--- src/rtl/phase_shift_filter_if.sv ---
// Handshake-free control bundle between the DPLL reference/divider side and
// phase_shift_filter: conditioning inputs, shift pulses and lock status.
// Ports (slave = filter side):
//   in  enable_i, ref_i, fb_i, k_limit_i[K_WIDTH]
//   out positiveShift_o, negativeShift_o, lock_o
//   out phaseErr_o[ERR_WIDTH+1], phaseErrValid_o (only with PHASE_SHIFT_ERR_OUT_EN)
interface phase_shift_filter_if #(
    parameter int K_WIDTH = 6
`ifdef PHASE_SHIFT_ERR_OUT_EN
    , parameter int ERR_WIDTH = 8
`endif
);
    logic               enable_i;
    logic               ref_i;
    logic               fb_i;
    logic [K_WIDTH-1:0] k_limit_i;
    logic               positiveShift_o;
    logic               negativeShift_o;
    logic               lock_o;
`ifdef PHASE_SHIFT_ERR_OUT_EN
    logic signed [ERR_WIDTH:0] phaseErr_o;
    logic                      phaseErrValid_o;
`endif

    modport master (
        output enable_i, ref_i, fb_i, k_limit_i,
        input  positiveShift_o, negativeShift_o, lock_o
`ifdef PHASE_SHIFT_ERR_OUT_EN
        , input phaseErr_o, phaseErrValid_o
`endif
    );

    modport slave (
        input  enable_i, ref_i, fb_i, k_limit_i,
        output positiveShift_o, negativeShift_o, lock_o
`ifdef PHASE_SHIFT_ERR_OUT_EN
        , output phaseErr_o, phaseErrValid_o
`endif
    );
endinterface

--- src/rtl/phase_shift_filter.sv ---
// DPLL phase detector + random-walk (K-counter) filter producing one-cycle
// advance/retard pulses for the divider, plus lock detection.
// Ports: clk_i, reset_i (async, active-high), bus (phase_shift_filter_if.slave).
// Optional macro PHASE_SHIFT_ERR_OUT_EN adds phaseErr_o/phaseErrValid_o.
module phase_shift_filter #(
    parameter int K_WIDTH    = 6,
    parameter int ERR_WIDTH  = 8,
    parameter int DEADBAND   = 1,
    parameter int HOLDOFF    = 4,
    parameter int LOCK_COUNT = 8
) (
    input  logic                clk_i,
    input  logic                reset_i,
    phase_shift_filter_if.slave bus
);
    localparam int CW = K_WIDTH + 1;
    localparam int HW = $clog2(HOLDOFF + 2);
    localparam int LW = $clog2(LOCK_COUNT + 2);

    localparam logic [1:0] IDLE     = 2'd0;
    localparam logic [1:0] WAIT_FB  = 2'd1;
    localparam logic [1:0] WAIT_REF = 2'd2;

    localparam logic [ERR_WIDTH-1:0] ERR_MAX = '1;
    localparam logic [ERR_WIDTH-1:0] ERR_ONE = ERR_WIDTH'(1);
    localparam logic [ERR_WIDTH-1:0] DB      = ERR_WIDTH'(DEADBAND);
    localparam logic [HW-1:0]        HO_LOAD = HW'(HOLDOFF);
    localparam logic [LW-1:0]        LK_MAX  = LW'(LOCK_COUNT);
    localparam logic signed [CW-1:0] C_ONE   = CW'(1);

    logic ref_s1, ref_s2, ref_d, fb_d;
    logic ref_rise, fb_rise;

    logic [1:0]           state_q, state_d;
    logic [ERR_WIDTH-1:0] err_q, err_d;
    logic                 meas_vld, meas_lag, abort;
    logic [ERR_WIDTH-1:0] meas_err;

    logic signed [CW-1:0] c_q, c_cl, k_top;
    logic [K_WIDTH-1:0]   k_lim;
    logic [HW-1:0]        ho_q;
    logic [LW-1:0]        streak_q, streak_inc;
    logic                 pos_q, neg_q, lock_q;
    logic                 meas_use, vote_ok;

    assign ref_rise = ref_s2 & ~ref_d;
    assign fb_rise  = bus.fb_i & ~fb_d;

    // Phase detector: measures the distance between paired edges.
    always_comb begin
        state_d  = state_q;
        err_d    = err_q;
        meas_vld = 1'b0;
        meas_lag = 1'b0;
        meas_err = '0;
        abort    = 1'b0;
        unique case (state_q)
            IDLE: begin
                if (ref_rise && fb_rise) begin
                    meas_vld = 1'b1;
                end else if (ref_rise) begin
                    err_d   = ERR_ONE;
                    state_d = WAIT_FB;
                end else if (fb_rise) begin
                    err_d   = ERR_ONE;
                    state_d = WAIT_REF;
                end
            end
            WAIT_FB: begin
                if (fb_rise || ref_rise) begin
                    meas_vld = 1'b1;
                    meas_lag = 1'b1;
                    meas_err = err_q;
                    // a fresh ref edge opens the next measurement at once
                    if (ref_rise) err_d = ERR_ONE;
                    else          state_d = IDLE;
                end else if (err_q == ERR_MAX) begin
                    abort   = 1'b1;
                    state_d = IDLE;
                end else begin
                    err_d = err_q + ERR_ONE;
                end
            end
            WAIT_REF: begin
                if (ref_rise || fb_rise) begin
                    meas_vld = 1'b1;
                    meas_err = err_q;
                    if (fb_rise) err_d = ERR_ONE;
                    else         state_d = IDLE;
                end else if (err_q == ERR_MAX) begin
                    abort   = 1'b1;
                    state_d = IDLE;
                end else begin
                    err_d = err_q + ERR_ONE;
                end
            end
            default: begin
                state_d = IDLE;
                err_d   = '0;
            end
        endcase
    end

    // k_limit_i may shrink under a live counter; clamp before use.
    always_comb begin
        k_lim = (bus.k_limit_i == '0) ? K_WIDTH'(1) : bus.k_limit_i;
        k_top = $signed({1'b0, k_lim - K_WIDTH'(1)});
        if (c_q > k_top)       c_cl = k_top;
        else if (c_q < -k_top) c_cl = -k_top;
        else                   c_cl = c_q;
    end

    assign meas_use   = bus.enable_i & meas_vld;
    assign vote_ok    = meas_use & (meas_err > DB) & (ho_q == '0);
    assign streak_inc = (streak_q == LK_MAX) ? streak_q : streak_q + LW'(1);

    always_ff @(posedge clk_i or posedge reset_i) begin
        if (reset_i) begin
            ref_s1   <= 1'b0;
            ref_s2   <= 1'b0;
            ref_d    <= 1'b0;
            fb_d     <= 1'b0;
            state_q  <= IDLE;
            err_q    <= '0;
            c_q      <= '0;
            ho_q     <= '0;
            streak_q <= '0;
            pos_q    <= 1'b0;
            neg_q    <= 1'b0;
            lock_q   <= 1'b0;
        end else begin
            ref_s1 <= bus.ref_i;
            ref_s2 <= ref_s1;
            ref_d  <= ref_s2;
            fb_d   <= bus.fb_i;
            pos_q  <= 1'b0;
            neg_q  <= 1'b0;
            if (!bus.enable_i) begin
                state_q  <= IDLE;
                err_q    <= '0;
                ho_q     <= '0;
                streak_q <= '0;
                lock_q   <= 1'b0;
            end else begin
                state_q <= state_d;
                err_q   <= err_d;
                if (ho_q != '0) ho_q <= ho_q - HW'(1);
                if (vote_ok) begin
                    if (meas_lag) begin
                        if (c_cl == k_top) begin
                            pos_q <= 1'b1;
                            c_q   <= '0;
                            ho_q  <= HO_LOAD;
                        end else begin
                            c_q <= c_cl + C_ONE;
                        end
                    end else begin
                        if (c_cl == -k_top) begin
                            neg_q <= 1'b1;
                            c_q   <= '0;
                            ho_q  <= HO_LOAD;
                        end else begin
                            c_q <= c_cl - C_ONE;
                        end
                    end
                end
                if (abort) begin
                    streak_q <= '0;
                    lock_q   <= 1'b0;
                end else if (meas_vld) begin
                    if (meas_err <= DB) begin
                        streak_q <= streak_inc;
                        if (streak_inc >= LK_MAX) lock_q <= 1'b1;
                    end else begin
                        streak_q <= '0;
                        lock_q   <= 1'b0;
                    end
                end
            end
        end
    end

    assign bus.positiveShift_o = pos_q;
    assign bus.negativeShift_o = neg_q;
    assign bus.lock_o          = lock_q;

`ifdef PHASE_SHIFT_ERR_OUT_EN
    logic signed [ERR_WIDTH:0] pe_q;
    logic                      pe_vld_q;

    always_ff @(posedge clk_i or posedge reset_i) begin
        if (reset_i) begin
            pe_q     <= '0;
            pe_vld_q <= 1'b0;
        end else begin
            pe_vld_q <= meas_use;
            if (meas_use) begin
                pe_q <= meas_lag ? $signed({1'b0, meas_err})
                                 : -$signed({1'b0, meas_err});
            end
        end
    end

    assign bus.phaseErr_o      = pe_q;
    assign bus.phaseErrValid_o = pe_vld_q;
`endif
endmodule

--- src/flat_wrapper.sv ---
// flat-port wrapper written by rule: the top's interface ports become plain ports
module phase_shift_filter_flat 
#(
    parameter int K_WIDTH    = 6,
    parameter int ERR_WIDTH  = 8,
    parameter int DEADBAND   = 1,
    parameter int HOLDOFF    = 4,
    parameter int LOCK_COUNT = 8
)
  (clk_i, reset_i, bus_enable_i, bus_ref_i, bus_fb_i, bus_k_limit_i, bus_positiveShift_o, bus_negativeShift_o, bus_lock_o);
  phase_shift_filter_if #(.K_WIDTH(K_WIDTH)) bus_i ();
  input  logic clk_i;
  input  logic reset_i;
  input wire logic [$bits(bus_i.enable_i)-1:0] bus_enable_i;
  input wire logic [$bits(bus_i.ref_i)-1:0] bus_ref_i;
  input wire logic [$bits(bus_i.fb_i)-1:0] bus_fb_i;
  input wire logic [$bits(bus_i.k_limit_i)-1:0] bus_k_limit_i;
  output wire logic [$bits(bus_i.positiveShift_o)-1:0] bus_positiveShift_o;
  output wire logic [$bits(bus_i.negativeShift_o)-1:0] bus_negativeShift_o;
  output wire logic [$bits(bus_i.lock_o)-1:0] bus_lock_o;
  assign bus_i.enable_i = bus_enable_i;
  assign bus_i.ref_i = bus_ref_i;
  assign bus_i.fb_i = bus_fb_i;
  assign bus_i.k_limit_i = bus_k_limit_i;
  assign bus_positiveShift_o = bus_i.positiveShift_o;
  assign bus_negativeShift_o = bus_i.negativeShift_o;
  assign bus_lock_o = bus_i.lock_o;
  phase_shift_filter #(.K_WIDTH(K_WIDTH), .ERR_WIDTH(ERR_WIDTH), .DEADBAND(DEADBAND), .HOLDOFF(HOLDOFF), .LOCK_COUNT(LOCK_COUNT)) u_core (.clk_i(clk_i), .reset_i(reset_i), .bus(bus_i));
endmodule
--- config.mk ---
export PLATFORM = asap7
export DESIGN_NAME = phase_shift_filter_flat
export DESIGN_NICKNAME = d
export VERILOG_FILES = /design/src/rtl/phase_shift_filter_if.sv /design/src/rtl/phase_shift_filter.sv /design/src/flat_wrapper.sv
export SDC_FILE = /design/constraint.sdc
export NUM_CORES = 1
export LEC_CHECK = 0
export BUFFER_PORTS_ARGS = -buffer_cell BUFx2_ASAP7_75t_R
export CAP_MARGIN = 20
export CORE_ASPECT_RATIO = 1.4
export CORE_MARGIN = 1
export CORE_UTILIZATION = 63
export CORNER = WC
export CTS_CLUSTER_DIAMETER = 5
export CTS_CLUSTER_SIZE = 12
export DETAILED_ROUTE_END_ITERATION = 10
export PLACE_DENSITY_LB_ADDON = 0.25
export SYNTH_ARGS = -nofsm -noshare
export SYNTH_HDL_FRONTEND = slang
export SYNTH_SLANG_ARGS = --single-unit
export TNS_END_PERCENT = 30
--- constraint.sdc ---
# times in ps, capacitances in fF
create_clock -name clk_i -period 886 [get_ports clk_i]
set_input_delay 44.3 -clock clk_i [delete_from_list [all_inputs] [get_ports clk_i]]
set_output_delay 44.3 -clock clk_i [all_outputs]
set_load 1 [all_outputs]
Word-level counts from Yosys, hierarchy flattened
Cells that the tools add are included.
W data, S select, Z words.
Cells by class
  $add $sub $neg: 7
  magnitude comparators: 5
  equality and inequality tests: 13
  muxes and demuxes: 58
  bitwise operators: 7
  reductions and logical operators: 11
Operators with widths (count)
  $mux W8: 10
  $mux W7: 5
  $pmux W8 S3: 1
  $mux W4: 5
  $mux W1: 19
  $mux W2: 9
  $mux W3: 6
  $eq A7 B7 Y1: 2
  $add A8 B1 Y8 const B: 1
  $eq A8 B8 Y1 const B: 1
  $gt A8 B1 Y1 const B: 1
  $le A8 B1 Y1 const B: 1
  $ne A4 B3 Y1 const B: 2
  $ne A4 B4 Y1 const B: 2
  $add A7 B2 Y7 const B: 1
  $gt A7 B7 Y1: 1
  $lt A7 B7 Y1: 1
  $neg A6 Y7: 1
  $sub A7 B2 Y7 const B: 1
  $logic_not A6 Y1: 1
  $mux W6: 1
  $pmux W2 S3: 1
  $reduce_and A2 Y1: 3
  $sub A6 B1 Y6 const B: 1
  other kinds (19): 24
Storage, ports and cells
  bits in registers: 31
  input port bits: 11
  output and inout port bits: 3
  word-level logic and storage cells: 113

Longest topological paths before layout
Gate-level depths: netlist (run 1).
  word-level depth: 12
  depth in mapped cells: 15
  depth with buffers taken out: 11

Worst setup path after synthesis (run 1)
Ideal clock, no wire load.
  kind: reg2reg
  start point: reg u_core.c_q[2]
  end point: reg u_core.c_q[5]
  library setup time: 11.6 ps
  arrival: 701.5 ps
  data required time: 874.4 ps
  slack: 172.9 ps
  cell stages (with the launch flop): 14
  path buffers: 2
  period minus slack after synthesis: 713.1 ps
  path through: DFFASRHQNx1 > BUFx3 > XOR2x2 > OR3x1 > AO32x1 > AO31x2 > AO211x2 > BUFx2 > OA211x2 > OA31x2 > AO221x1 > OA21x2 > OA211x2 > AO211x2
On the way
  word-level cells in the longest chain between the ends: 6
  elaborated cells on any way between the ends: 11
  those cells by class: add/sub: 2; order compare: 2; eq/ne: 2; mux: 5
Ends and longest elaborated chain
  from (decl): line phase_shift_filter.sv:39  | logic signed [CW-1:0] c_q, c_cl, k_top;
  from (signal assigned): line phase_shift_filter.sv:155  | c_q <= c_cl + C_ONE;
  from (signal assigned): line phase_shift_filter.sv:163  | c_q <= c_cl - C_ONE;
  $lt A7 B7 Y1: line phase_shift_filter.sv:109  | else if (c_q < -k_top) c_cl = -k_top;
  $mux W7: line phase_shift_filter.sv:109
  $mux W7 (*): line phase_shift_filter.sv:108  | if (c_q > k_top) c_cl = k_top;
  $sub A7 B2 Y7 (tied with other cells): line phase_shift_filter.sv:163
  $mux W7 (on tied branches): line phase_shift_filter.sv:158, phase_shift_filter.sv:150
  $mux W7 (*): line phase_shift_filter.sv:149  | if (meas_lag) begin
Mark *: on every way between the ends. The rest lies on a longest branch, timed or not.
A chain may end at the register's enable or synchronous reset.

Worst setup path in the final report (run 1)
Ends and elaborated chain as after synthesis.

==> metrics.txt, run 1 <==
pre-CTS setup slack=102 ps; worst-margin pin slew=212 ps; Worst IR Drop VDD=0.815 mV; CP max-delay cell=DFFASRHQNx1; layout filler cell count=465; commonest non-fill, non-tap cell in the layout=INVx1; first-pass GRT wire length=1770 um; Synth Cell Area=52.6 um2; grt ovf=0; DR WL/cell=2.10 um; CP required=935 ps; outcome=finished clean; kind of critical path=reg -> reg; core area=80.7 um2; CTS sink count=31; io pins=14; Final Hold Viols=0; Yosys warnings=1; footprint of the multi-input gates=36.5 um2; final setup fails=0; Cell Count, Final, Fillers Out=527; first drt pass iteration count=4; post-route ant nets=0; relative slew slack=0.338; IO buf count=13; via count=4097; GRT Util Overall=0.109; most frequent cells in the layout=INVx1, AO21x1, DFFASRHQNx1, TIEHIx1, NAND2x1; maximum clock path buffer count=2; final net count=460; post-route design area=55.9 um2; CP cell instances=XOR2x2, OR3x1, AO32x1, AO31x2, OA211x2, AO21x1, OR5x1, OA211x2, AO31x2, NOR2x1, AO211x2; main flop type after synthesis=DFFASRHQNx1; Root Buffer=BUFx2; number of global-route vias before repair=3831; Mapped Cells=419; Rows=39; Starting Density=0.651; setup ws final=110 ps; Seq. cell area=11.8 um2; Crit. End Element=flip-flop; Worst-path clk slew=48 ps; CP max FO=7; pwr/cell area=2110 nW/um2; DP Area=54.9 um2; Vias/cell=7.77; #FFs+latches synth=31; Die X=9.72 um; CTS tree=built; Final period util=0.876; Total Die Area=124 um2; pin count of the biggest net entering global routing=32; crit-path max cell delay=139 ps; post-layout min period=776 ps; DRT iter0 DRCs=106; Detailed Place HPWL=865 um; Post-route DRC=0; Post-Syn Area per Cell=0.125 um2; RSZ-0062 raised after global routing=no; Final Max Tran Viols=0; Ant. Diodes=0; Worst Path Arrival=825 ps; worst min-delay path category=in -> async; Placed Cells=516; Clock Latency Late Sink=78 ps; Area Overhead vs Synth=6.30%; setup TNS=0 ps; Static Leak=597 nW; Crit path buffers/inverters=0; synth unique cells=42; CTS Buf Count=5; RePlAce Congestion=0.577; ys async rst share=1.00; layout cell share with drive strength beyond 1=0.341; H-tree depth=2; drt total wl=1110 um; f_max=1290 MHz; sequential area share after synthesis=0.224; CP delay by family, top=compound AO/OA/AOI/OAI gates; die height=12.8 um; skew final=8.09 ps; Maximum Capacitance Violations=0; Critical Path Source Type=flip-flop
-- synth_stat cells (all sizes together) (2+ instances only) --
| cell type | count | area, um2 |
|---|---|---|
| OR3 | 23 | 2.07 |
| OA22 | 3 | 0.437 |
| OR2 | 10 | 0.875 |
| AO22 | 4 | 0.539 |
| OAI22 | 4 | 0.583 |
| BUF | 28 | 2.57 |
| AOI21 | 2 | 0.233 |
| XNOR2 | 14 | 2.25 |
| AND4 | 11 | 1.12 |
| OA211 | 25 | 2.92 |
| AND2 | 27 | 2.48 |
| AO31 | 3 | 0.700 |
| NAND2 | 29 | 2.54 |
| NOR3 | 6 | 0.962 |
| AOI221 | 3 | 0.612 |
| AOI211 | 3 | 0.525 |
| OA21 | 20 | 2.04 |
| OR5 | 4 | 0.467 |
| AND3 | 19 | 1.66 |
| AOI22 | 3 | 0.437 |
| AO221 | 8 | 1.17 |
| AO32 | 9 | 1.05 |
| OAI21 | 15 | 1.75 |
| AO21 | 35 | 3.06 |
| XOR2 | 3 | 0.481 |
| NOR2 | 14 | 1.22 |
| OR4 | 4 | 0.408 |
| AO211 | 10 | 2.33 |
| NAND3 | 2 | 0.321 |
| INV | 40 | 1.75 |
| DFFASRHQN | 31 | 11.8 |
| OA31 | 4 | 0.875 |
-- power breakdown --
part	switching [W]	total [W]	internal [W]
combinational	0.0000353	0.0000694	0.0000336
clock	0.0000109	0.0000220	0.0000112
sequential	0.00000372	0.0000262	0.0000224
-- layout make-up --
| class | count | share of cell area |
|---|---|---|
| multi-input combinational | 319 | 0.652 |
| sequential | 31 | 0.210 |
| tap | 78 | 0.0407 |
| inverter | 40 | 0.0316 |
| timing repair buffer | 21 | 0.0274 |
| tie | 31 | 0.0243 |
| clock buffer | 7 | 0.0133 |
-- per-stage QoR --
| stage | power, W | util | hold WS [ps] |
|---|---|---|---|
| floorplan | 0.0000894 | - | 25.4 |
| global placement | 0.0000945 | 0.679 | 51.2 |
| detailed placement | 0.0000951 | 0.679 | 51.2 |
| CTS | 0.000117 | 0.692 | 12.9 |
| global route | 0.000122 | 0.692 | 6.87 |
| finish | 0.000118 | 0.692 | 12.5 |
-- state kept, by name, summed over array words and instances (netlist names) --
register                    cells
u_core.err_q                    8
u_core.c_q                      7
u_core.streak_q                 4
u_core.ho_q                     3
u_core.state_q                  2
u_core.bus.lock_o               1
u_core.bus.negativeShift_o      1
u_core.bus.positiveShift_o      1
u_core.fb_d                     1
u_core.ref_d                    1
u_core.ref_s1                   1
u_core.ref_s2                   1
-- routing by layer --
metal	GRT usage	routed length (um)	share of wire
M3	0.269	649	0.59
M2	0.193	340	0.31
M7	0	0	0
M5	0.0446	50	0.045
M4	0.0125	66	0.060
M6	0	0	0
-- timing repair --
action / in CTS / in global routing
endpoints found under the hold margin: 2 / 0
hold buffers: 4 / 0
gates resized for setup: 0 / 0
setup buffers: 0 / 0
-- worst register-to-register path: stages (launching register included) --
cell and delay (ps):
DFFASRHQNx1 139, XOR2x2 67, OR3x1 53, AO32x1 59, AO31x2 42, OA211x2 67
AO21x1 62, OR5x1 79, OA211x2 61, AO31x2 49, NOR2x1 24, AO211x2 45
-- worst paths after layout --
check,start,endpoint,slack (ps),cells after the start
hold / removal,reset_i,u_core.ref_s1$_DFF_PP0_,13,2
max in group asynchronous,reset_i,u_core.c_q[5]$_DFFE_PP0P_,819,2
setup reg to reg,u_core.c_q[2]$_DFFE_PP0P_,u_core.c_q[5]$_DFFE_PP0P_,110,11
hold reg to reg,u_core.ref_s1$_DFF_PP0_,u_core.ref_s2$_DFF_PP0_,67,1
setup / recovery,u_core.c_q[2]$_DFFE_PP0P_,u_core.c_q[5]$_DFFE_PP0P_,110,11
min in group clk_i,bus_ref_i,u_core.ref_s1$_DFF_PP0_,15,3
-- cell families (layout without fill, tap and decap cells) --
group,Yosys count,in the layout,share of synthesized area
other,1,31,0.000832
buffers and inverters,68,68,0.0821
flip-flops,31,31,0.224
AO/OA/AOI/OAI,153,153,0.373
AND/OR/NAND/NOR,149,149,0.269
XOR/XNOR,17,17,0.0519
Note: power is estimated with default switching activity, not from simulation.
==> run 2, diff against run 1 <==
clock period = 890 ps   (was 886 ps; I/O delays follow)
==> metrics.txt, run 2 (synthesis results as in run 1) <==
DRT iter0 DRCs=98 (-7.5%); RePlAce Congestion=0.563 (-2.4%); Gate power share=0.591 (about the same); Total Die Area=124 um2 (unchanged); Worst IR Drop VDD=0.762 mV (-6.5%); die height=12.8 um (unchanged); Reg-to-Reg Start=u_core.c_q[2]$_DFFE_PP0P_; Worst Path Arrival=820 ps (-5 ps); Worst-path clk slew=46 ps (-2 ps); share of total power in the clock network=0.185 (-0.002); Root Buffer=BUFx2; number of global-route vias before repair=3758 (-1.9%); most frequent cells in the layout=INVx1, AO21x1, DFFASRHQNx1, TIEHIx1, NAND2x1; Top reg by flops=u_core.err_q; post-route M2 wirelength=337 um (-0.88%); Area Overhead vs Synth=6.43%; worst-margin pin slew=213 ps (+1.05 ps); Crit. End Element=flip-flop; post-layout min period=770 ps (-5.76 ps); Sw Share=0.425 (+0.00116); CTS tree=built; core area=80.7 um2 (unchanged); CP required=939 ps (+5 ps); most frequent CP cell=OA211x2; GRT Util Overall=0.110 (+0.00161); Int Pwr=0.0000671 W (-0.27%); pwr/cell area=2100 nW/um2 (-0.19%); first-pass GRT wire length=1780 um (+0.68%); H-tree depth=2 (unchanged); Clock Latency Late Sink=76 ps (about the same); relative slew slack=0.335 (-0.00329); maximum clock path buffer count=2 (unchanged); CTS Buf Count=5 (unchanged); first drt pass iteration count=4 (unchanged); kind of critical path=reg -> reg; final net count=461 (+0.22%); Static Leak=599 nW (+0.32%); CTS resizes=0 (unchanged); CP max-delay cell=DFFASRHQNx1; Die X=9.72 um (unchanged); sw power=0.0000500 W (+0.21%); worst min-delay path category=in -> async; final setup fails=0 (unchanged); skew final=7.66 ps (-0.432 ps); internal reg-to-reg setup slack=120 ps (+10 ps); Largest register FFs=8 (unchanged); Detailed Place HPWL=883 um (+2.0%); pin count of the biggest net entering global routing=32 (unchanged); final design utilization=0.693 (+0.000903); Maximum Capacitance Violations=0 (unchanged); highest routed metal layer=M6; post-route ant nets=0 (unchanged); drt total wl=1130 um (+1.6%); CTS sink count=31 (unchanged); Vias/cell=7.85 (+1.0%); layout cell share with drive strength beyond 1=0.342 (+0.00146); via count=4147 (+1.2%); Final period util=0.866 (-0.0104); M3 wire length=673 um (+3.7%); f_max=1300 MHz (+0.75%); reg2reg end=u_core.c_q[5]$_DFFE_PP0P_; CP cell instances=XOR2x2, OR3x1, AO32x1, AO31x2, AOI211x1, OA211x2, NAND2x1, AO221x1, OA21x2, OA211x2, AO211x2; crit-path max cell delay=139 ps (about the same); grt ovf=0 (unchanged); Final Max Tran Viols=0 (unchanged); CP max FO=9 (+2); Reg power frac=0.224 (about the same); commonest non-fill, non-tap cell in the layout=INVx1; DR WL/cell=2.13 um (+1.4%); WL M4=79 um (+20%); io pins=14 (unchanged); Starting Density=0.651 (unchanged); RSZ-0062 raised after global routing=no; biggest regs=u_core.err_q x8, u_core.c_q x7, u_core.streak_q x4; IO buf count=13 (unchanged); outcome=finished clean; setup TNS=0 ps (unchanged); Rows=39 (unchanged); Critical Path Source Type=flip-flop; Post-route DRC=0 (unchanged); Ant. Diodes=0 (unchanged); layout filler cell count=454 (-2.4%); Final Hold Viols=0 (unchanged); R2R depth=11 (unchanged)
==> run 2: cell types whose count changed in the layout (fill, tap and decap cells not counted) <==
cell,delta
BUFx2,+1
==> run 2: through the flow <==
step / total power [W] / area (um2) / worst slack (ps) / cells / hold slack (ps)
finish: 0.000118 / 56.0 / 120 / 528 / 12.5
global route: 0.000122 / 56.0 / 97.9 / 528 / 8.96
CTS: 0.000117 / 56.0 / 127 / 528 / 10.2
global placement: 0.0000944 / 54.9 / 114 / 517 / 51.2
floorplan: 0.0000890 / 53.9 / 177 / 449 / 25.6
detailed placement: 0.0000952 / 54.9 / 102 / 517 / 51.7
==> run 2: final cells by class <==
class | count | area [um2] | area share
multi-input cells | 319 | 36.5 | 0.652
tie cells | 31 | 1.36 | 0.0242
flip-flops and latches | 31 | 11.8 | 0.210
well taps | 78 | 2.27 | 0.0406
repair buffers | 22 | 1.60 | 0.0287
clock buffers | 7 | 0.744 | 0.0133
inverters | 40 | 1.76 | 0.0315
==> run 2: metal layers <==
metal  GRT usage  vias up
M5        0.0359        2
M6             0        0
M3         0.280      261
M4        0.0154       27
M2         0.193     2290
M7             0        -
M1             -     1567
==> run 2: how the worst max path moves through the flow <==
stage / cells after the start / to / slack, ps / start
CTS: 11 / u_core.c_q[5]$_DFFE_PP0P_ / 127 / u_core.c_q[2]$_DFFE_PP0P_
finish: 11 / u_core.c_q[5]$_DFFE_PP0P_ / 120 / u_core.c_q[2]$_DFFE_PP0P_
global route: 11 / u_core.c_q[5]$_DFFE_PP0P_ / 98 / u_core.c_q[4]$_DFFE_PP0P_
global placement: 12 / u_core.c_q[5]$_DFFE_PP0P_ / 114 / bus_k_limit_i[2]
detailed placement: 12 / u_core.c_q[5]$_DFFE_PP0P_ / 102 / bus_k_limit_i[2]
floorplan: 13 / u_core.c_q[5]$_DFFE_PP0P_ / 177 / u_core.c_q[2]$_DFFE_PP0P_
==> run 2: power by group through the flow <==
| stage | registers (W) | clock network (W) | logic, W |
|---|---|---|---|
| 6_report | 0.0000263 | 0.0000218 | 0.0000695 |
| 5_1_grt | 0.0000265 | 0.0000234 | 0.0000721 |
| 4_1_cts | 0.0000262 | 0.0000222 | 0.0000687 |
| 3_5_place_dp | 0.0000268 | 0 | 0.0000684 |
| 3_3_place_gp | 0.0000269 | 0 | 0.0000675 |
| 2_1_floorplan | 0.0000245 | 0 | 0.0000644 |
==> run 2: critical path, delay by kind of cell, from the launching register on <==
| family | cells | cell delay [ps] |
|---|---|---|
| compound gates | 8 | 460 |
| flops | 1 | 139 |
| simple gates | 2 | 70 |
| xor+xnor | 1 | 72 |
==> run 2: timing repair <==
action / 4_1_cts / 5_1_grt
setup buffers: 0 / 0
endpoints found under the hold margin: 2 / 0
hold buffers: 4 / 0
==> run 3, diff against run 2 <==
REMOVE_ABC_BUFFERS = 1   (was default)
==> metrics.txt, run 3 (synthesis results as in run 1) <==
Root Buffer=BUFx2; Maximum Capacitance Violations=0 (unchanged); Rows=39 (unchanged); Static Leak=597 nW (-0.31%); first-pass GRT wire length=1730 um (-2.6%); Crit path buffers/inverters=0 (unchanged); R2R depth=11 (unchanged); layout filler cell count=462 (+1.8%); Reg-to-Reg Start=u_core.c_q[2]$_DFFE_PP0P_; M3 wire length=656 um (-2.5%); biggest regs=u_core.err_q x8, u_core.c_q x7, u_core.streak_q x4; GRT Util Overall=0.108 (-0.00249); f_max=1250 MHz (-3.8%); reg2reg end=u_core.c_q[5]$_DFFE_PP0P_; layout cell share with drive strength beyond 1=0.342 (unchanged); CTS tree=built; via count=4078 (-1.7%); Worst Path Arrival=849 ps (+29 ps); Final Hold Viols=0 (unchanged); commonest non-fill, non-tap cell in the layout=INVx1; Detailed Place HPWL=872 um (-1.2%); number of global-route vias before repair=3681 (-2.0%); CTS resizes=0 (unchanged); CTS Buf Count=5 (unchanged); final net count=460 (-0.22%); Crit. End Element=flip-flop; final setup fails=0 (unchanged); worst min-delay path category=in -> async; core area=80.7 um2 (unchanged); final design utilization=0.693 (about the same); highest routed metal layer=M5; Area Overhead vs Synth=6.38% (about the same); post-route design area=55.9 um2 (about the same); first drt pass iteration count=4 (unchanged); Critical Path Sink=u_core.c_q[5]$_DFFE_PP0P_; Final period util=0.900 (+0.0344); io pins=14 (unchanged); Critical Path Source Type=flip-flop; CP max-delay cell=DFFASRHQNx1; Worst path depth=11 (unchanged); skew final=7.51 ps (-0.147 ps); post-CTS setup buffers=0 (unchanged); most frequent cells in the layout=INVx1, AO21x1, DFFASRHQNx1, TIEHIx1, NAND2x1; grt ovf=0 (unchanged); Post-route DRC=0 (unchanged); post-layout min period=801 ps (+30.6 ps); Worst IR Drop VDD=0.712 mV (-6.6%); Total Die Area=124 um2 (unchanged); Worst-path clk slew=45 ps (about the same); Top reg by flops=u_core.err_q; Final Max Tran Viols=0 (unchanged); crit-path max cell delay=143 ps (+4 ps); RePlAce Congestion=0.582 (+3.4%); internal reg-to-reg setup slack=89 ps (-31 ps); CP startpoint=u_core.c_q[2]$_DFFE_PP0P_; Starting Density=0.651 (unchanged); WL M4=65 um (-18%); DP Area=54.9 um2 (-0.13%); Ant. Diodes=0 (unchanged); setup TNS=0 ps (unchanged); kind of critical path=reg -> reg; CTS sink count=31 (unchanged); # hold bufs at CTS=4 (unchanged); Placed Cells=516 (-0.19%); Largest register FFs=8 (unchanged); Vias/cell=7.72 (-1.7%); RSZ-0062 raised after global routing=no; maximum clock path buffer count=2 (unchanged); pwr/cell area=2100 nW/um2 (-0.20%); most frequent CP cell=OA211x2; pin count of the biggest net entering global routing=32 (unchanged); CP max FO=9 (unchanged); IO buf count=13 (unchanged); post-route ant nets=0 (unchanged); CP required=938 ps (about the same); H-tree depth=2 (unchanged); Die X=9.72 um (unchanged); worst-margin pin slew=207 ps (-6.03 ps); CP delay by family, top=compound AO/OA/AOI/OAI gates; drt total wl=1100 um (-2.0%); DRT iter0 DRCs=59 (-40%); Power, Total=0.000117 W (-0.25%); outcome=finished clean; Cell Count, Final, Fillers Out=528 (unchanged); Clock Latency Late Sink=77 ps (about the same); relative slew slack=0.354 (+0.0188); CP cell instances=XOR2x2, OR3x1, AO32x1, AO31x2, AOI211x1, OA211x2, NAND2x1, AO221x1, OA21x2, OA211x2, AO211x2; DR WL/cell=2.09 um (-2.0%); die height=12.8 um (unchanged); post-route M2 wirelength=346 um (+2.7%)
run 3: power by group:
group	internal [W]	leakage (nW)	switching (W)
Sequential	0.0000223	60.2	0.00000380
Combinational	0.0000335	524	0.0000352
Clock	0.0000112	12.3	0.0000107
Total	0.0000670	597	0.0000497
run 3: cell type report:
class | count | area (um2) | area share
Inverter | 40 | 1.76 | 0.0315
Tap cell | 78 | 2.27 | 0.0407
Multi-Input combinational cell | 319 | 36.5 | 0.652
Sequential cell | 31 | 11.8 | 0.210
Clock buffer | 8 | 0.787 | 0.0141
Timing Repair Buffer | 21 | 1.53 | 0.0274
Tie cell | 31 | 1.36 | 0.0242
run 3: worst min path at each step:
| stage | from | end | slack [ps] | cells past startpoint |
|---|---|---|---|---|
| CTS | reset_i | u_core.ref_s1$_DFF_PP0_ | 10 | 2 |
| detailed placement | bus_ref_i | u_core.ref_s1$_DFF_PP0_ | 51 | 1 |
| floorplan | bus_fb_i | u_core.fb_d$_DFF_PP0_ | 26 | 0 |
| finish | reset_i | u_core.ref_s1$_DFF_PP0_ | 8 | 2 |
| global route | bus_ref_i | u_core.ref_s1$_DFF_PP0_ | 6 | 3 |
| global placement | bus_ref_i | u_core.ref_s1$_DFF_PP0_ | 52 | 1 |
run 3: metrics by stage:
step / hold WS [ps] / worst slack [ps]
after floorplan: 25.6 / 146
after global placement: 51.6 / 115
after detailed placement: 51.4 / 101
after CTS: 10.4 / 101
after global routing: 6.02 / 72.1
final: 8.37 / 89.1
run 3: routing by layer:
layer,global-route usage,vias up
M1,-,1566
M4,0.0135,31
M6,0,0
M5,0.0373,0
M7,0,-
M2,0.190,2258
M3,0.272,223
